File: config.mk
export PLATFORM = ihp-sg13g2
export DESIGN_NAME = interrupt_controller
export DESIGN_NICKNAME = d
export VERILOG_FILES = /design/src/rtl/interrupt_controller_pkg.sv /design/src/rtl/intc_priority_select.sv /design/src/rtl/interrupt_controller.sv
export SDC_FILE = /design/constraint.sdc
export NUM_CORES = 1
export LEC_CHECK = 0
export BUFFER_PORTS_ARGS = -buffer_cell sg13g2_buf_4
export CORE_ASPECT_RATIO = 1.1
export CORE_MARGIN = 18
export CORE_UTILIZATION = 30
export DETAILED_ROUTE_END_ITERATION = 6
export GPL_ROUTABILITY_DRIVEN = 0
export PLACE_DENSITY = 0.5
export SLEW_MARGIN = 20
export SYNTH_ARGS = -nofsm -noshare
export SYNTH_HDL_FRONTEND = slang
export SYNTH_SLANG_ARGS = --single-unit
File: constraint.sdc
create_clock -name clk -period 3.4 [get_ports clk]
set_input_delay 0.68 -clock clk [delete_from_list [all_inputs] [get_ports clk]]
set_output_delay 0.68 -clock clk [all_outputs]
set_load 0.005 [all_outputs]
File: src/rtl/interrupt_controller_pkg.sv
// Shared types for the cpu32e2 interrupt controller: register map, FSM encodings
// and the nesting-mask helper.
package intcPkg;

  localparam int NUM_IDS = 16;

  typedef enum logic [2:0] {
    REG_PENDING    = 3'd0,
    REG_ENABLE     = 3'd1,
    REG_EDGE       = 3'd2,
    REG_IN_SERVICE = 3'd3,
    REG_EOI        = 3'd4,
    REG_STATUS     = 3'd5
  } reg_idx_e;

  typedef enum logic [1:0] {
    IDLE = 2'd0,
    REQ  = 2'd1,
    ACK  = 2'd2
  } req_state_e;

  typedef enum logic {
    BUS_IDLE  = 1'b0,
    READ_RESP = 1'b1
  } bus_state_e;

  // Mask of indices strictly below the lowest set bit; all ones when nothing is set.
  function automatic logic [NUM_IDS-1:0] below_lowest(input logic [NUM_IDS-1:0] v);
    logic [NUM_IDS-1:0] lowest;
    lowest = v & (~v + 16'd1);
    if (v == 16'd0) begin
      below_lowest = 16'hFFFF;
    end else begin
      below_lowest = lowest - 16'd1;
    end
  endfunction

endpackage

File: src/rtl/intc_priority_select.sv
// Find-first-set over the eligible mask; index 0 has the highest priority.
module intc_priority_select
  import intcPkg::*;
(
  input  logic [NUM_IDS-1:0] eligible,
  output logic               valid,
  output logic [3:0]         id
);

  // Scan from the top down so the lowest set index is the last one written.
  always_comb begin
    valid = 1'b0;
    id    = 4'd0;
    for (int i = NUM_IDS - 1; i >= 0; i--) begin
      valid = valid | eligible[i];
      id    = eligible[i] ? 4'(i) : id;
    end
  end

endmodule

File: src/rtl/interrupt_controller.sv
// Memory-mapped interrupt controller: synchronises and latches external lines,
// selects the highest-priority eligible source and runs the CPU request handshake.
module interrupt_controller
  import intcPkg::*;
#(
  parameter int          NUM_SOURCES  = 16,
  parameter int          SYNC_STAGES  = 2,
  parameter logic [31:0] BASE_ADDRESS = 32'hFFFF_FF00
) (
  input  logic        clk,
  input  logic        reset,
  input  logic        read,
  input  logic        write,
  input  logic [3:0]  bwe,
  input  logic [31:0] address,
  input  logic [31:0] dataIn,
  output logic        waitRequest,
  output logic        readValid,
  output logic [31:0] dataOut,
  input  logic [15:0] irqSource,
  output logic        interruptRequest,
  output logic [3:0]  interruptIn,
  input  logic        interruptAcknowledge,
  input  logic [3:0]  interruptOut
);

  localparam logic [NUM_IDS-1:0] IMPL_MASK = 16'((33'd1 << NUM_SOURCES) - 33'd1);

  logic [NUM_IDS-1:0] sync_r [SYNC_STAGES];
  logic [NUM_IDS-1:0] prev_r;
  logic [NUM_IDS-1:0] pending_r, enable_r, edge_r, in_service_r;
  logic [NUM_IDS-1:0] pending_next_s, enable_next_s, edge_next_s, in_service_next_s;
  req_state_e         req_state_r, req_next_s;
  bus_state_e         bus_state_r, bus_next_s;
  logic [3:0]         int_id_r, id_next_s;
  logic               req_r, read_valid_r;
  logic [31:0]        data_out_r;

  logic               hit_s, wait_s, wr_s, rd_s, ack_s;
  reg_idx_e           reg_idx_s;
  logic [NUM_IDS-1:0] synced_s, rise_s, byte_mask_s, wdata_s, w1c_s;
  logic [NUM_IDS-1:0] ack_onehot_s, eoi_onehot_s, eligible_s;
  logic [15:0]        rd_data_s;
  logic               sel_valid_s;
  logic [3:0]         sel_id_s;
  logic               unused_s;

  assign unused_s = ^{bwe[3:2], address[1:0], dataIn[31:16]};

  assign hit_s       = (address[31:5] == BASE_ADDRESS[31:5]);
  assign reg_idx_s   = reg_idx_e'(address[4:2]);
  assign wait_s      = hit_s & (read | write) & (bus_state_r == READ_RESP);
  assign wr_s        = hit_s & write & (bus_state_r == BUS_IDLE);
  assign rd_s        = hit_s & read & ~write & (bus_state_r == BUS_IDLE);
  assign byte_mask_s = {{8{bwe[1]}}, {8{bwe[0]}}};
  assign wdata_s     = dataIn[15:0] & byte_mask_s;

  assign synced_s     = sync_r[SYNC_STAGES-1];
  assign rise_s       = synced_s & ~prev_r;
  assign ack_s        = (req_state_r == REQ) & interruptAcknowledge & (interruptOut == int_id_r);
  assign ack_onehot_s = ack_s ? (16'd1 << int_id_r) : 16'd0;
  assign eligible_s   = pending_r & enable_r & below_lowest(in_service_r);

  intc_priority_select u_select (
    .eligible (eligible_s),
    .valid    (sel_valid_s),
    .id       (sel_id_s)
  );

  // Synchroniser chain plus one history stage for rising-edge detection.
  always_ff @(posedge clk) begin
    if (reset) begin
      for (int s = 0; s < SYNC_STAGES; s++) begin
        sync_r[s] <= 16'd0;
      end
      prev_r <= 16'd0;
    end else begin
      sync_r[0] <= irqSource & IMPL_MASK;
      for (int s = 1; s < SYNC_STAGES; s++) begin
        sync_r[s] <= sync_r[s-1];
      end
      prev_r <= synced_s;
    end
  end

  // Register next-state: bus writes, source latching, ack set and EOI clear.
  always_comb begin
    w1c_s         = 16'd0;
    eoi_onehot_s  = 16'd0;
    enable_next_s = enable_r;
    edge_next_s   = edge_r;
    case (reg_idx_s)
      REG_PENDING: w1c_s = wr_s ? wdata_s : 16'd0;
      REG_ENABLE: begin
        if (wr_s) begin
          enable_next_s = ((enable_r & ~byte_mask_s) | wdata_s) & IMPL_MASK;
        end else begin
          enable_next_s = enable_r;
        end
      end
      REG_EDGE: begin
        if (wr_s) begin
          edge_next_s = ((edge_r & ~byte_mask_s) | wdata_s) & IMPL_MASK;
        end else begin
          edge_next_s = edge_r;
        end
      end
      REG_EOI: eoi_onehot_s = (wr_s & bwe[0]) ? (16'd1 << dataIn[3:0]) : 16'd0;
      default: w1c_s = 16'd0;
    endcase
    // Edge sources: a new rise beats both W1C and ack clear. Level sources track the line.
    pending_next_s = ((edge_r & ((pending_r & ~w1c_s & ~ack_onehot_s) | rise_s))
                    | (~edge_r & synced_s)) & IMPL_MASK;
    in_service_next_s = ((in_service_r & ~eoi_onehot_s) | ack_onehot_s) & IMPL_MASK;
  end

  // Request handshake next-state; the id is frozen once the request is raised.
  always_comb begin
    req_next_s = req_state_r;
    id_next_s  = int_id_r;
    case (req_state_r)
      IDLE: begin
        if (sel_valid_s) begin
          req_next_s = REQ;
          id_next_s  = sel_id_s;
        end else begin
          req_next_s = IDLE;
        end
      end
      REQ: begin
        if (ack_s) begin
          req_next_s = ACK;
        end else begin
          req_next_s = REQ;
        end
      end
      ACK:     req_next_s = IDLE;
      default: req_next_s = IDLE;
    endcase
  end

  // Bus next-state and read-data mux.
  always_comb begin
    bus_next_s = bus_state_r;
    rd_data_s  = 16'd0;
    case (bus_state_r)
      BUS_IDLE: begin
        if (rd_s) begin
          bus_next_s = READ_RESP;
        end else begin
          bus_next_s = BUS_IDLE;
        end
      end
      READ_RESP: bus_next_s = BUS_IDLE;
      default:   bus_next_s = BUS_IDLE;
    endcase
    case (reg_idx_s)
      REG_PENDING:    rd_data_s = pending_r;
      REG_ENABLE:     rd_data_s = enable_r;
      REG_EDGE:       rd_data_s = edge_r;
      REG_IN_SERVICE: rd_data_s = in_service_r;
      REG_STATUS:     rd_data_s = {9'd0, req_state_r, int_id_r, req_r};
      default:        rd_data_s = 16'd0;
    endcase
  end

  // State and output registers.
  always_ff @(posedge clk) begin
    if (reset) begin
      pending_r    <= 16'd0;
      enable_r     <= 16'd0;
      edge_r       <= 16'd0;
      in_service_r <= 16'd0;
      req_state_r  <= IDLE;
      bus_state_r  <= BUS_IDLE;
      int_id_r     <= 4'd0;
      req_r        <= 1'b0;
      read_valid_r <= 1'b0;
      data_out_r   <= 32'd0;
    end else begin
      pending_r    <= pending_next_s;
      enable_r     <= enable_next_s;
      edge_r       <= edge_next_s;
      in_service_r <= in_service_next_s;
      req_state_r  <= req_next_s;
      bus_state_r  <= bus_next_s;
      int_id_r     <= id_next_s;
      req_r        <= (req_next_s == REQ);
      read_valid_r <= rd_s;
      data_out_r   <= rd_s ? {16'd0, rd_data_s} : data_out_r;
    end
  end

  assign waitRequest      = wait_s;
  assign readValid        = read_valid_r;
  assign dataOut          = data_out_r;
  assign interruptRequest = req_r;
  assign interruptIn      = int_id_r;

endmodule

==> flow_metrics.env, run 1 <==
export IMPL_run_status="complete, but fails checks"
export IMPL_violations="fanout limit"
export IMPL_grt_pass1_vias=5832
export IMPL_cts_sinks=136
export IMPL_cts_buffer_depth=3
export IMPL_io_pins=132
export IMPL_power_density_nw_per_um2=266.1
export IMPL_cts_made_buffers=49
export IMPL_tightest_slew_ns=0.5797
export IMPL_min_period_ns=2.365
export IMPL_worstPathArrival_ns=1.69
export IMPL_vdd_drop_max_uv=4646
export IMPL_hold_buffers=0
export IMPL_path_buf_inv=2
export IMPL_cts_root_buf="buf_8"
export IMPL_fmax_ghz=0.4228
export IMPL_grt_overflow=0
export IMPL_crit_required_ns=2.72
export IMPL_syn_mean_instance_area_sq_um=17.78
export IMPL_hp_start="sync_r[0][2]"
export IMPL_taps=0
export IMPL_synth_cell_types=33
export IMPL_nets=1072
export IMPL_startpoint_type="input port"
export IMPL_grtUsageTotal=0.06401
export IMPL_wl_microns=27240
export IMPL_fp_dieW_microns=230.1
export IMPL_area_growth_pct=31.10
export IMPL_worstSetupPathType="in2out"
export IMPL_core_area_sq_um=40950
export IMPL_report_final_slew_viol_count=0
export IMPL_via_count=5432
export IMPL_htreeDepth=5
export IMPL_drv_cap=0
export IMPL_dpl_hpwl_microns=21290
export IMPL_place_area_sq_um=14740
export IMPL_cpMostUsedCell="buf_4"
export IMPL_portBuffers=95
export IMPL_p_leak_nw=1629
export IMPL_cts_setup_buffers=0
export IMPL_startpoint="address[7]"
export IMPL_cp_max_fo=5
export IMPL_grt_max_degree=17
export IMPL_cts_repair_resized=0
export IMPL_drv_fanout=1
export IMPL_setup_violations=0
export IMPL_clock_skew_ns=0.004599
export IMPL_drtPass1Iterations=5
export IMPL_holdCritPathClass="reg2reg"
export IMPL_endpoint_kind="output pin"
export IMPL_antenna_found_initial=0
export IMPL_slew_headroom=0.7688
export IMPL_initial_core_util=0.3035
export IMPL_diodes=0
export IMPL_yosysSeqAreaShare=0.5361
export IMPL_finalSetupTns_ns=0
export IMPL_crit_slowest_cell="nand3_1"
export IMPL_cts_tree="built"
export IMPL_grt_pass1_wl_microns=41140
export IMPL_cp_slowest_stage_delay_ns=0.36
export IMPL_synth_warnings=1
export IMPL_die_area_sq_um=57390
export IMPL_dr_first_iter_drc_count=238
export IMPL_hold_viol_final=0
export IMPL_ant_nets=0
export IMPL_path_cells="buf_4 > nand2b_1 > nor4_1 > nand3_1 > nor2_1 > buf_4"
export IMPL_clkLatencyLatePin_ns=0.37
export IMPL_critPathTopFamily="simple AND/OR/NAND/NOR gates"
export IMPL_wl_per_cell_microns=27.66
export IMPL_row_count=56
export IMPL_fillCellCount=2572
export IMPL_reg2reg_from="bus_state_r"
export IMPL_stdcell_area_sq_um=16290
export IMPL_ys_ff_latch=136
export IMPL_synth_cell_area_sq_um=12430
export IMPL_synthCells=699
export IMPL_rsz0062_at_grt="no"
export IMPL_post_route_drc_count=0
export IMPL_fin_crit_sh=0.6956
export IMPL_drive_above_1_share=0.1533
export IMPL_fp_dieH_microns=249.5
export IMPL_viasPerCell=5.515
export IMPL_clkTransAtPathRegs_ns=0.02
-- final timing paths --
kind                 endpoint  slack (ns)  depth (start not counted)
min reg2reg     sync_r[0][18]        0.25                          1
min             sync_r[0][18]        0.25                          1
max reg2reg  in_service_r[15]        1.52                          6
max               waitRequest        1.04                          6
-- Yosys cell counts (all sizes together) --
master  number  area share
nand2       79       0.046
tiehi        1     0.00058
o21ai        8      0.0058
or2          4      0.0029
inv         25       0.011
tielo        1     0.00058
xor2         4      0.0047
and3         2      0.0020
buf         58       0.037
nand2b       3      0.0022
nor4        12       0.016
or4          5      0.0058
nand3b      10       0.010
nor2        28       0.017
nand4       12       0.011
nor2b       55       0.040
a21oi       72       0.053
a22oi        2      0.0017
nand3       37       0.027
dfrbpq     136        0.54
or3          4      0.0041
mux2        19       0.028
mux4        14       0.043
and4         2      0.0023
and2        40       0.029
a21o        35       0.036
nor3        17       0.012
a221oi      14       0.016
-- placed cells by master, fill, tap and decap left out, types with 14 or more instances in the layout --
cell type | Yosys | final
a21o_1 | 35 | 35
a21oi_1 | 72 | 72
a221oi_1 | 14 | 14
and2_1 | 40 | 40
buf_1 | 50 | 42
buf_16 | 0 | 16
buf_4 | 1 | 95
buf_8 | 1 | 33
dfrbpq_1 | 136 | 136
inv_1 | 25 | 33
mux2_1 | 19 | 19
mux4_1 | 14 | 14
nand2_1 | 79 | 79
nand3_1 | 37 | 37
nor2_1 | 27 | 27
nor2b_1 | 55 | 55
nor3_1 | 17 | 17
tiehi | 1 | 136
tielo | 1 | 16
-- metal layers --
layer	vias up	GRT usage	wire (microns)
Metal1	2959	-	-
Metal2	2391	0.1492	13820
Metal3	80	0.1102	12880
Metal4	2	0	540
Metal5	-	0	9
-- power breakdown --
part           internal [mW]  total (mW)  switching (mW)
clock                   1.40        1.98           0.579
sequential              2.20        2.20         0.00541
combinational         0.0792       0.153          0.0740
total                   3.68        4.33           0.658
-- sequential cells by signal, summed over array words and instances, names as in the netlist --
register,count
readValid,1
in_service_r,16
sync_r,32
edge_r,16
dataOut,16
interruptRequest,1
enable_r,16
prev_r,16
req_state_r,1
interruptIn,4
pending_r,16
bus_state_r,1
-- area by class of cell --
| type | instances | area [sq um] | area share |
|---|---|---|---|
| tie | 152 | 1103 | 0.06771 |
| clock buffer | 49 | 1504 | 0.09233 |
| timing repair buffer | 137 | 1684 | 0.1034 |
| multi-input combinational | 478 | 5158 | 0.3166 |
| clock inverter | 8 | 43.55 | 0.002673 |
| inverter | 25 | 136.1 | 0.008353 |
| sequential | 136 | 6662 | 0.4090 |
-- stage by stage --
step                        util  hold slack, ns  setup slack (ns)  total power, mW  cells
after CTS                 0.3979          0.2553            0.9840            4.371    985
after global placement    0.3601          0.2483            0.8101            2.371    928
after detailed placement  0.3601          0.2486            0.8000            2.372    928
after floorplan                -          0.2464             1.451            2.303    849
after global routing      0.3979          0.2637            0.8989            4.468    985
final                     0.3979          0.2541             1.035            4.335    985
-- cells by family (layout without fill, tap and decap cells) --
kind of cell    after synthesis  count (layout)  synth area share
compound gates              131             131            0.1123
xor+xnor                      4               4          0.004672
buf+inv                      83             219           0.04760
flops                       136             136            0.5361
mux                          33              33           0.07067
other cells                   2             152          0.001168
simple gates                310             310            0.2275
Power figures use the tool's default switching activity.
==> run 2: changes to the inputs <==
--- a/config.mk
+++ b/config.mk
@@ -5,13 +5,14 @@
 export SDC_FILE = /design/constraint.sdc
 export NUM_CORES = 1
 export LEC_CHECK = 0
+export ABC_AREA = 1
 export BUFFER_PORTS_ARGS = -buffer_cell sg13g2_buf_4
 export CORE_ASPECT_RATIO = 1.1
 export CORE_MARGIN = 18
 export CORE_UTILIZATION = 30
 export DETAILED_ROUTE_END_ITERATION = 6
 export GPL_ROUTABILITY_DRIVEN = 0
-export PLACE_DENSITY = 0.5
+export PLACE_DENSITY = 0.52
 export SLEW_MARGIN = 20
 export SYNTH_ARGS = -nofsm -noshare
 export SYNTH_HDL_FRONTEND = slang
==> constraint.sdc (replaced) <==
create_clock -name clk -period 2.1 [get_ports clk]
set_input_delay 0.42 -clock clk [delete_from_list [all_inputs] [get_ports clk]]
set_output_delay 0.42 -clock clk [all_outputs]
set_load 0.005 [all_outputs]
==> run 2 against run 1 <==
Net effect:
- the flow still finishes with violations (fanout limit)
- setup slack got worse by 0.68 ns
- clock-buffer cell count unchanged
- clock power increased by 62%
- cell count increased by 8.1%
- first-iteration DRC count increased by 27%
- combinational power increased by 50%
- utilization increased by 0.71 points
- non-clock buffer count increased by 11
- area after synthesis decreased by 2.5%
==> flow_metrics.env, run 2 <==
export IMPL_run_status="complete, but fails checks"
export IMPL_violations="fanout limit"
export IMPL_slew_headroom=0.8032
export IMPL_cts_made_buffers=49
export IMPL_reg2reg_from="in_service_r[4]"
export IMPL_worstHoldEndpoint="sync_r[0][0]"
export IMPL_grt_pass1_wl_microns=40950
export IMPL_dr_first_iter_drc_count=303
export IMPL_diodes=0
export IMPL_total_power_mw=7.001
export IMPL_power_density_nw_per_um2=435.3
export IMPL_crit_required_ns=2.34
export IMPL_io_pins=132
export IMPL_cts_sinks=136
export IMPL_worstSetupPathType="reg2reg"
export IMPL_area_growth_pct=32.77
export IMPL_drtPass1Iterations=4
export IMPL_min_period_ns=1.745
export IMPL_hold_buffers=0
export IMPL_holdCritPathClass="in2reg"
export IMPL_synth_top_cells_by_count="136 x dfrbpq_1, 91 x inv_1, 78 x o21ai_1, 77 x a21oi_1, 74 x nand2_1"
export IMPL_initial_core_util=0.3050
export IMPL_p_leak_nw=1561
export IMPL_hold_depth=2
export IMPL_portBuffers=95
export IMPL_r2r_slack_ns=0.35
export IMPL_largest_reg_flops=32
export IMPL_wl_per_cell_microns=25.10
export IMPL_fp_dieW_microns=227.6
export IMPL_drv_cap=0
export IMPL_clkLatencyLatePin_ns=0.37
export IMPL_cp_max_fo=4
export IMPL_antenna_found_initial=0
export IMPL_worstPathArrival_ns=1.99
export IMPL_cts_buffer_depth=3
export IMPL_hold_slack_ns=0.2036
export IMPL_cts_tree="built"
export IMPL_grt_pass1_vias=6138
export IMPL_taps=0
export IMPL_stdcell_area_sq_um=16080
export IMPL_grtUsageTotal=0.06396
export IMPL_final_cell_mix="136 x dfrbpq_1, 136 x tiehi, 99 x inv_1"
export IMPL_final_instance_count_excl_fill=1065
export IMPL_synth_cell_types=31
export IMPL_place_area_sq_um=14540
export IMPL_die_area_sq_um=56160
export IMPL_cts_setup_buffers=0
export IMPL_yosysSeqAreaShare=0.5501
export IMPL_synthCells=766
export IMPL_via_count=5858
export IMPL_synth_warnings=1
export IMPL_finalCoreUtilization=0.4049
export IMPL_tightest_slew_ns=0.4934
export IMPL_yosys_area_top_type_share=0.5501
export IMPL_dpl_cell_count=1008
export IMPL_dpl_hpwl_microns=21330
export IMPL_row_count=55
export IMPL_grt_max_degree=17
export IMPL_top_register="sync_r"
export IMPL_nets=1152
export IMPL_clock_skew_ns=0.009165
export IMPL_drv_fanout=1
export IMPL_ys_ff_latch=136
export IMPL_hold_viol_final=0
export IMPL_timing_final_ws_setup_ns=0.3548
export IMPL_r2r_cells=19
export IMPL_r2r_end="interruptIn[0]"
export IMPL_synthTopCellsByArea="dfrbpq_1 55%, o21ai_1 5.8%, a21oi_1 5.8%"
export IMPL_wl_microns=26730
export IMPL_vdd_drop_max_uv=4453
export IMPL_fmax_ghz=0.5730
export IMPL_synth_top_cell_by_area="dfrbpq_1"
export IMPL_syn_mean_instance_area_sq_um=15.81
export IMPL_grt_overflow=0
export IMPL_hp_start="irqSource[0]"
export IMPL_rsz0062_at_grt="no"
export IMPL_setup_violations=0
export IMPL_fp_dieH_microns=246.7
export IMPL_synth_most_common_cell="dfrbpq_1"
export IMPL_post_route_drc_count=0
export IMPL_ant_nets=0
export IMPL_place_ws_ns=0.2027
export IMPL_finalSetupTns_ns=0
export IMPL_cts_repair_resized=0
export IMPL_fin_crit_sh=0.8310
export IMPL_synth_cell_area_sq_um=12110
export IMPL_report_final_slew_viol_count=0
export IMPL_drive_above_1_share=0.1587
export IMPL_core_area_sq_um=39720
export IMPL_htreeDepth=5
export IMPL_synth_main_ff_cell="dfrbpq_1"
export IMPL_clkTransAtPathRegs_ns=0.03
export IMPL_startpoint_type="flop"
export IMPL_endpoint_kind="flop"
export IMPL_fillCellCount=2504
export IMPL_cts_root_buf="buf_8"
export IMPL_viasPerCell=5.500
## run 2: kinds of logic (layout without fill, tap and decap cells)
| logic type | Yosys count | in the layout | share of synthesized area |
|---|---|---|---|
| buf+inv | 148 | 297 | 0.08000 |
| simple gates | 286 | 286 | 0.2150 |
| xor+xnor | 4 | 4 | 0.004794 |
| other cells | 2 | 152 | 0.001198 |
| flops | 136 | 136 | 0.5501 |
| compound gates | 190 | 190 | 0.1490 |
## run 2: cell type report
| class | instances | area, sq um | share of cell area |
|---|---|---|---|
| multi-input combinational | 480 | 4467 | 0.2778 |
| inverter | 92 | 502.6 | 0.03125 |
| clock buffer | 49 | 1504 | 0.09352 |
| timing repair buffer | 148 | 1800 | 0.1119 |
| tie | 152 | 1103 | 0.06859 |
| clock inverter | 8 | 43.55 | 0.002708 |
| sequential | 136 | 6662 | 0.4143 |
## run 2: worst max-delay path by stage
| stage | startpoint | endpoint | slack, ns | cells past startpoint |
|---|---|---|---|---|
| 6_report | in_service_r[4] | interruptIn[0] | 0.35 | 19 |
| 2_1_floorplan | address[18] | enable_r[6] | 0.50 | 11 |
| 3_5_place_dp | address[10] | in_service_r[10] | 0.20 | 9 |
| 3_3_place_gp | address[10] | in_service_r[5] | 0.19 | 9 |
| 4_1_cts | in_service_r[4] | interruptIn[0] | 0.35 | 19 |
| 5_1_grt | in_service_r[4] | interruptIn[0] | 0.19 | 19 |
## run 2: critical path, cell delays in order (launching register included)
cell and delay (ns):
dfrbpq_1 0.21, nor3_1 0.14, nand3_1 0.24, nor3_2 0.17, nand3b_1 0.14, nand2_1 0.07
nand2_2 0.05, nand2_2 0.03, nand2_2 0.05, nand2_2 0.04, nand2_2 0.06, nand2_2 0.04
nand2_2 0.06, nand2_2 0.04, nand2_2 0.05, nand2_2 0.03, nand2_2 0.06, nand2_2 0.04
nand2_2 0.04, a21oi_2 0.05
## run 2: power breakdown
group | switching [mW] | internal [mW]
Clock | 0.938 | 2.27
Sequential | 0.00930 | 3.56
Combinational | 0.126 | 0.104
Total | 1.07 | 5.93
## run 2: routing by layer
| layer | GRT usage | wire (microns) |
|---|---|---|
| Metal2 | 0.1497 | 13180 |
| Metal4 | 0.0007700 | 854 |
| Metal5 | 0 | 8 |
| Metal3 | 0.1091 | 12690 |
==> run 3: changes to the inputs <==
==> constraint.sdc (replaced) <==
create_clock -name clk -period 1.4 [get_ports clk]
set_input_delay 0.28 -clock clk [delete_from_list [all_inputs] [get_ports clk]]
set_output_delay 0.28 -clock clk [all_outputs]
set_load 0.005 [all_outputs]
==> run 3 against run 2 <==
Net effect:
- the flow finishes with violations (fanout limit, setup timing)
- clock skew is essentially flat
- die area unchanged
- global-route usage increased by 0.27 points
- non-clock buffer count up 100
- critical path depth rose by 1
- highest routed layer is now Metal4
- hold slack lost 0.15 ns
- largest power group unchanged
- clock-buffer cell count did not move
- via count grew 3.9%
- power up 51%
- clock power increased by 51%
==> flow_metrics.env, run 3 (synthesis results as in run 2) <==
export IMPL_crit_slowest_cell="dfrbpq_2"
export IMPL_clkTransAtPathRegs_ns=0.03
export IMPL_crit_required_ns=1.64
export IMPL_cts_tree="built"
export IMPL_place_area_sq_um=15380
export IMPL_wl_microns=27830
export IMPL_drive_above_1_share=0.1914
export IMPL_fillCellCount=2476
export IMPL_hold_slack_ns=0.05814
export IMPL_fp_dieW_microns=227.6
export IMPL_min_period_ns=1.571
export IMPL_final_cell_mix="136 x tiehi, 134 x dfrbpq_1, 117 x buf_1"
export IMPL_htreeDepth=5
export IMPL_p_leak_nw=1505
export IMPL_via_count=6085
export IMPL_fmax_ghz=0.6363
export IMPL_seqPwrFrac=0.507
export IMPL_top_layer_used="Metal4"
export IMPL_clock_skew_ns=0.009179
export IMPL_cp_max_fo=4
export IMPL_worstPathArrival_ns=1.81
export IMPL_cts_sinks=136
export IMPL_switchingPower_mw=1.630
export IMPL_startpoint_type="flop"
export IMPL_dpl_cell_count=1097
export IMPL_timing_final_ws_setup_ns=-0.1715
export IMPL_path_buf_inv=1
export IMPL_area_growth_pct=42.05
export IMPL_internal_power_mw=8.916
export IMPL_viasPerCell=5.223
export IMPL_dr_first_iter_drc_count=270
export IMPL_endpoint_kind="flop"
export IMPL_antenna_found_initial=0
export IMPL_dpl_hpwl_microns=22340
export IMPL_drv_cap=0
export IMPL_worstSetupPathType="reg2reg"
export IMPL_clockPowerShare=0.457
export IMPL_hold_viol_final=0
export IMPL_nets=1252
export IMPL_switching_share=0.1545
export IMPL_grt_max_degree=17
export IMPL_die_area_sq_um=56160
export IMPL_slew_headroom=0.8479
export IMPL_report_final_slew_viol_count=0
export IMPL_total_power_mw=10.55
export IMPL_cts_made_buffers=49
export IMPL_dr_wl_metal4_microns=765
export IMPL_combPwrFrac=0.036
export IMPL_ant_nets=0
export IMPL_multi_input_area_sq_um=4560
export IMPL_cp_slowest_stage_delay_ns=0.18
export IMPL_row_count=55
export IMPL_power_density_nw_per_um2=613.0
export IMPL_wl_metal2_microns=14010
export IMPL_diodes=0
export IMPL_grtUsageTotal=0.06662
export IMPL_stdcell_area_sq_um=17210
export IMPL_initial_core_util=0.3050
export IMPL_io_pins=132
export IMPL_critPathTopFamily="simple AND/OR/NAND/NOR gates"
export IMPL_setup_violations=5
export IMPL_metal3_length_microns=13050
export IMPL_taps=0
export IMPL_grt_overflow=0
export IMPL_drtPass1Iterations=4
export IMPL_hold_buffers=0
export IMPL_drv_fanout=1
export IMPL_holdCritPathClass="in2reg"
export IMPL_cts_buffer_depth=3
export IMPL_violations="fanout limit, setup timing"
export IMPL_fin_crit_sh=1.122
export IMPL_run_status="complete, but fails checks"
export IMPL_rsz0062_at_grt="yes"
export IMPL_regArea_sq_um=6666
export IMPL_tightest_slew_ns=0.3815
export IMPL_top_register="sync_r"
export IMPL_core_area_sq_um=39720
export IMPL_final_instance_count_excl_fill=1165
export IMPL_cts_root_buf="buf_8"
export IMPL_cpMostUsedCell="nand2_2"
export IMPL_layout_cells_most_common="tiehi"
export IMPL_path_cells="nor3_2 > nand3_1 > buf_4 > nor3_2 > nand3b_1 > nand2_1 > nand2_2 > nand2_2 > nand2_2 > nand2_2 > nand2_2 > nand2_2 > nand2_2 > nand2_2 > nand2_2 > nand2_2 > nand2_2 > nand2_2 > nand2_2 > a21oi_2"
export IMPL_largest_reg_flops=32
export IMPL_post_route_drc_count=0
export IMPL_clkLatencyLatePin_ns=0.37
export IMPL_fp_dieH_microns=246.7
export IMPL_portBuffers=95
export IMPL_grt_pass1_vias=6299
export IMPL_vdd_drop_max_uv=13130
export IMPL_grt_pass1_wl_microns=42480
export IMPL_wl_per_cell_microns=23.89
run 3: cell types whose count changed in the layout (fill, tap and decap cells not counted), sizes merged:
cell  delta
buf    +100
run 3: per-stage QoR:
step | TNS [ns] | worst slack, ns | util
after floorplan | -0.03771 | -0.03771 | -
after global routing | -1.173 | -0.2803 | 0.4332
after CTS | -0.5063 | -0.2020 | 0.4284
after global placement | -12.50 | -0.2451 | 0.3871
final | -0.5216 | -0.1715 | 0.4332
after detailed placement | -12.34 | -0.2551 | 0.3871
run 3: power groups by stage:
stage | clock, mW | sequential (mW) | combinational (mW)
floorplan | 0 | 5.39 | 0.177
global placement | 0 | 5.39 | 0.359
detailed placement | 0 | 5.39 | 0.361
CTS | 4.91 | 5.35 | 0.363
global route | 5.11 | 5.35 | 0.420
finish | 4.82 | 5.35 | 0.375
run 3: final timing paths:
check / from / endpoint / slack [ns] / depth (start not counted)
setup reg to reg: in_service_r[2] / interruptIn[0] / -0.17 / 20
setup / recovery: in_service_r[2] / interruptIn[0] / -0.17 / 20
hold reg to reg: sync_r[0][9] / sync_r[0][25] / 0.26 / 1
hold / removal: irqSource[10] / sync_r[0][10] / 0.06 / 2
run 3: area by class of cell:
| class | instances | area share |
|---|---|---|
| inverters | 92 | 0.02974 |
| repair buffers | 248 | 0.1638 |
| flip-flops and latches | 136 | 0.3874 |
| clock buffers | 49 | 0.08742 |
| tie cells | 152 | 0.06411 |
| clock inverters | 8 | 0.002531 |
| multi-input cells | 480 | 0.2650 |
run 3: layer usage:
layer   vias to the layer above  track usage
Metal5                        -            0
Metal4                        0    0.0003850
Metal3                      104       0.1131
Metal2                     2629       0.1570
Metal1                     3352            -
run 3: timing repair:
| item | in CTS | in global routing |
|---|---|---|
| endpoints found under the setup margin | 6 | 41 |
| pin swaps | 13 | 18 |
| setup buffers | 10 | 8 |
| gates resized for setup | 9 | 25 |
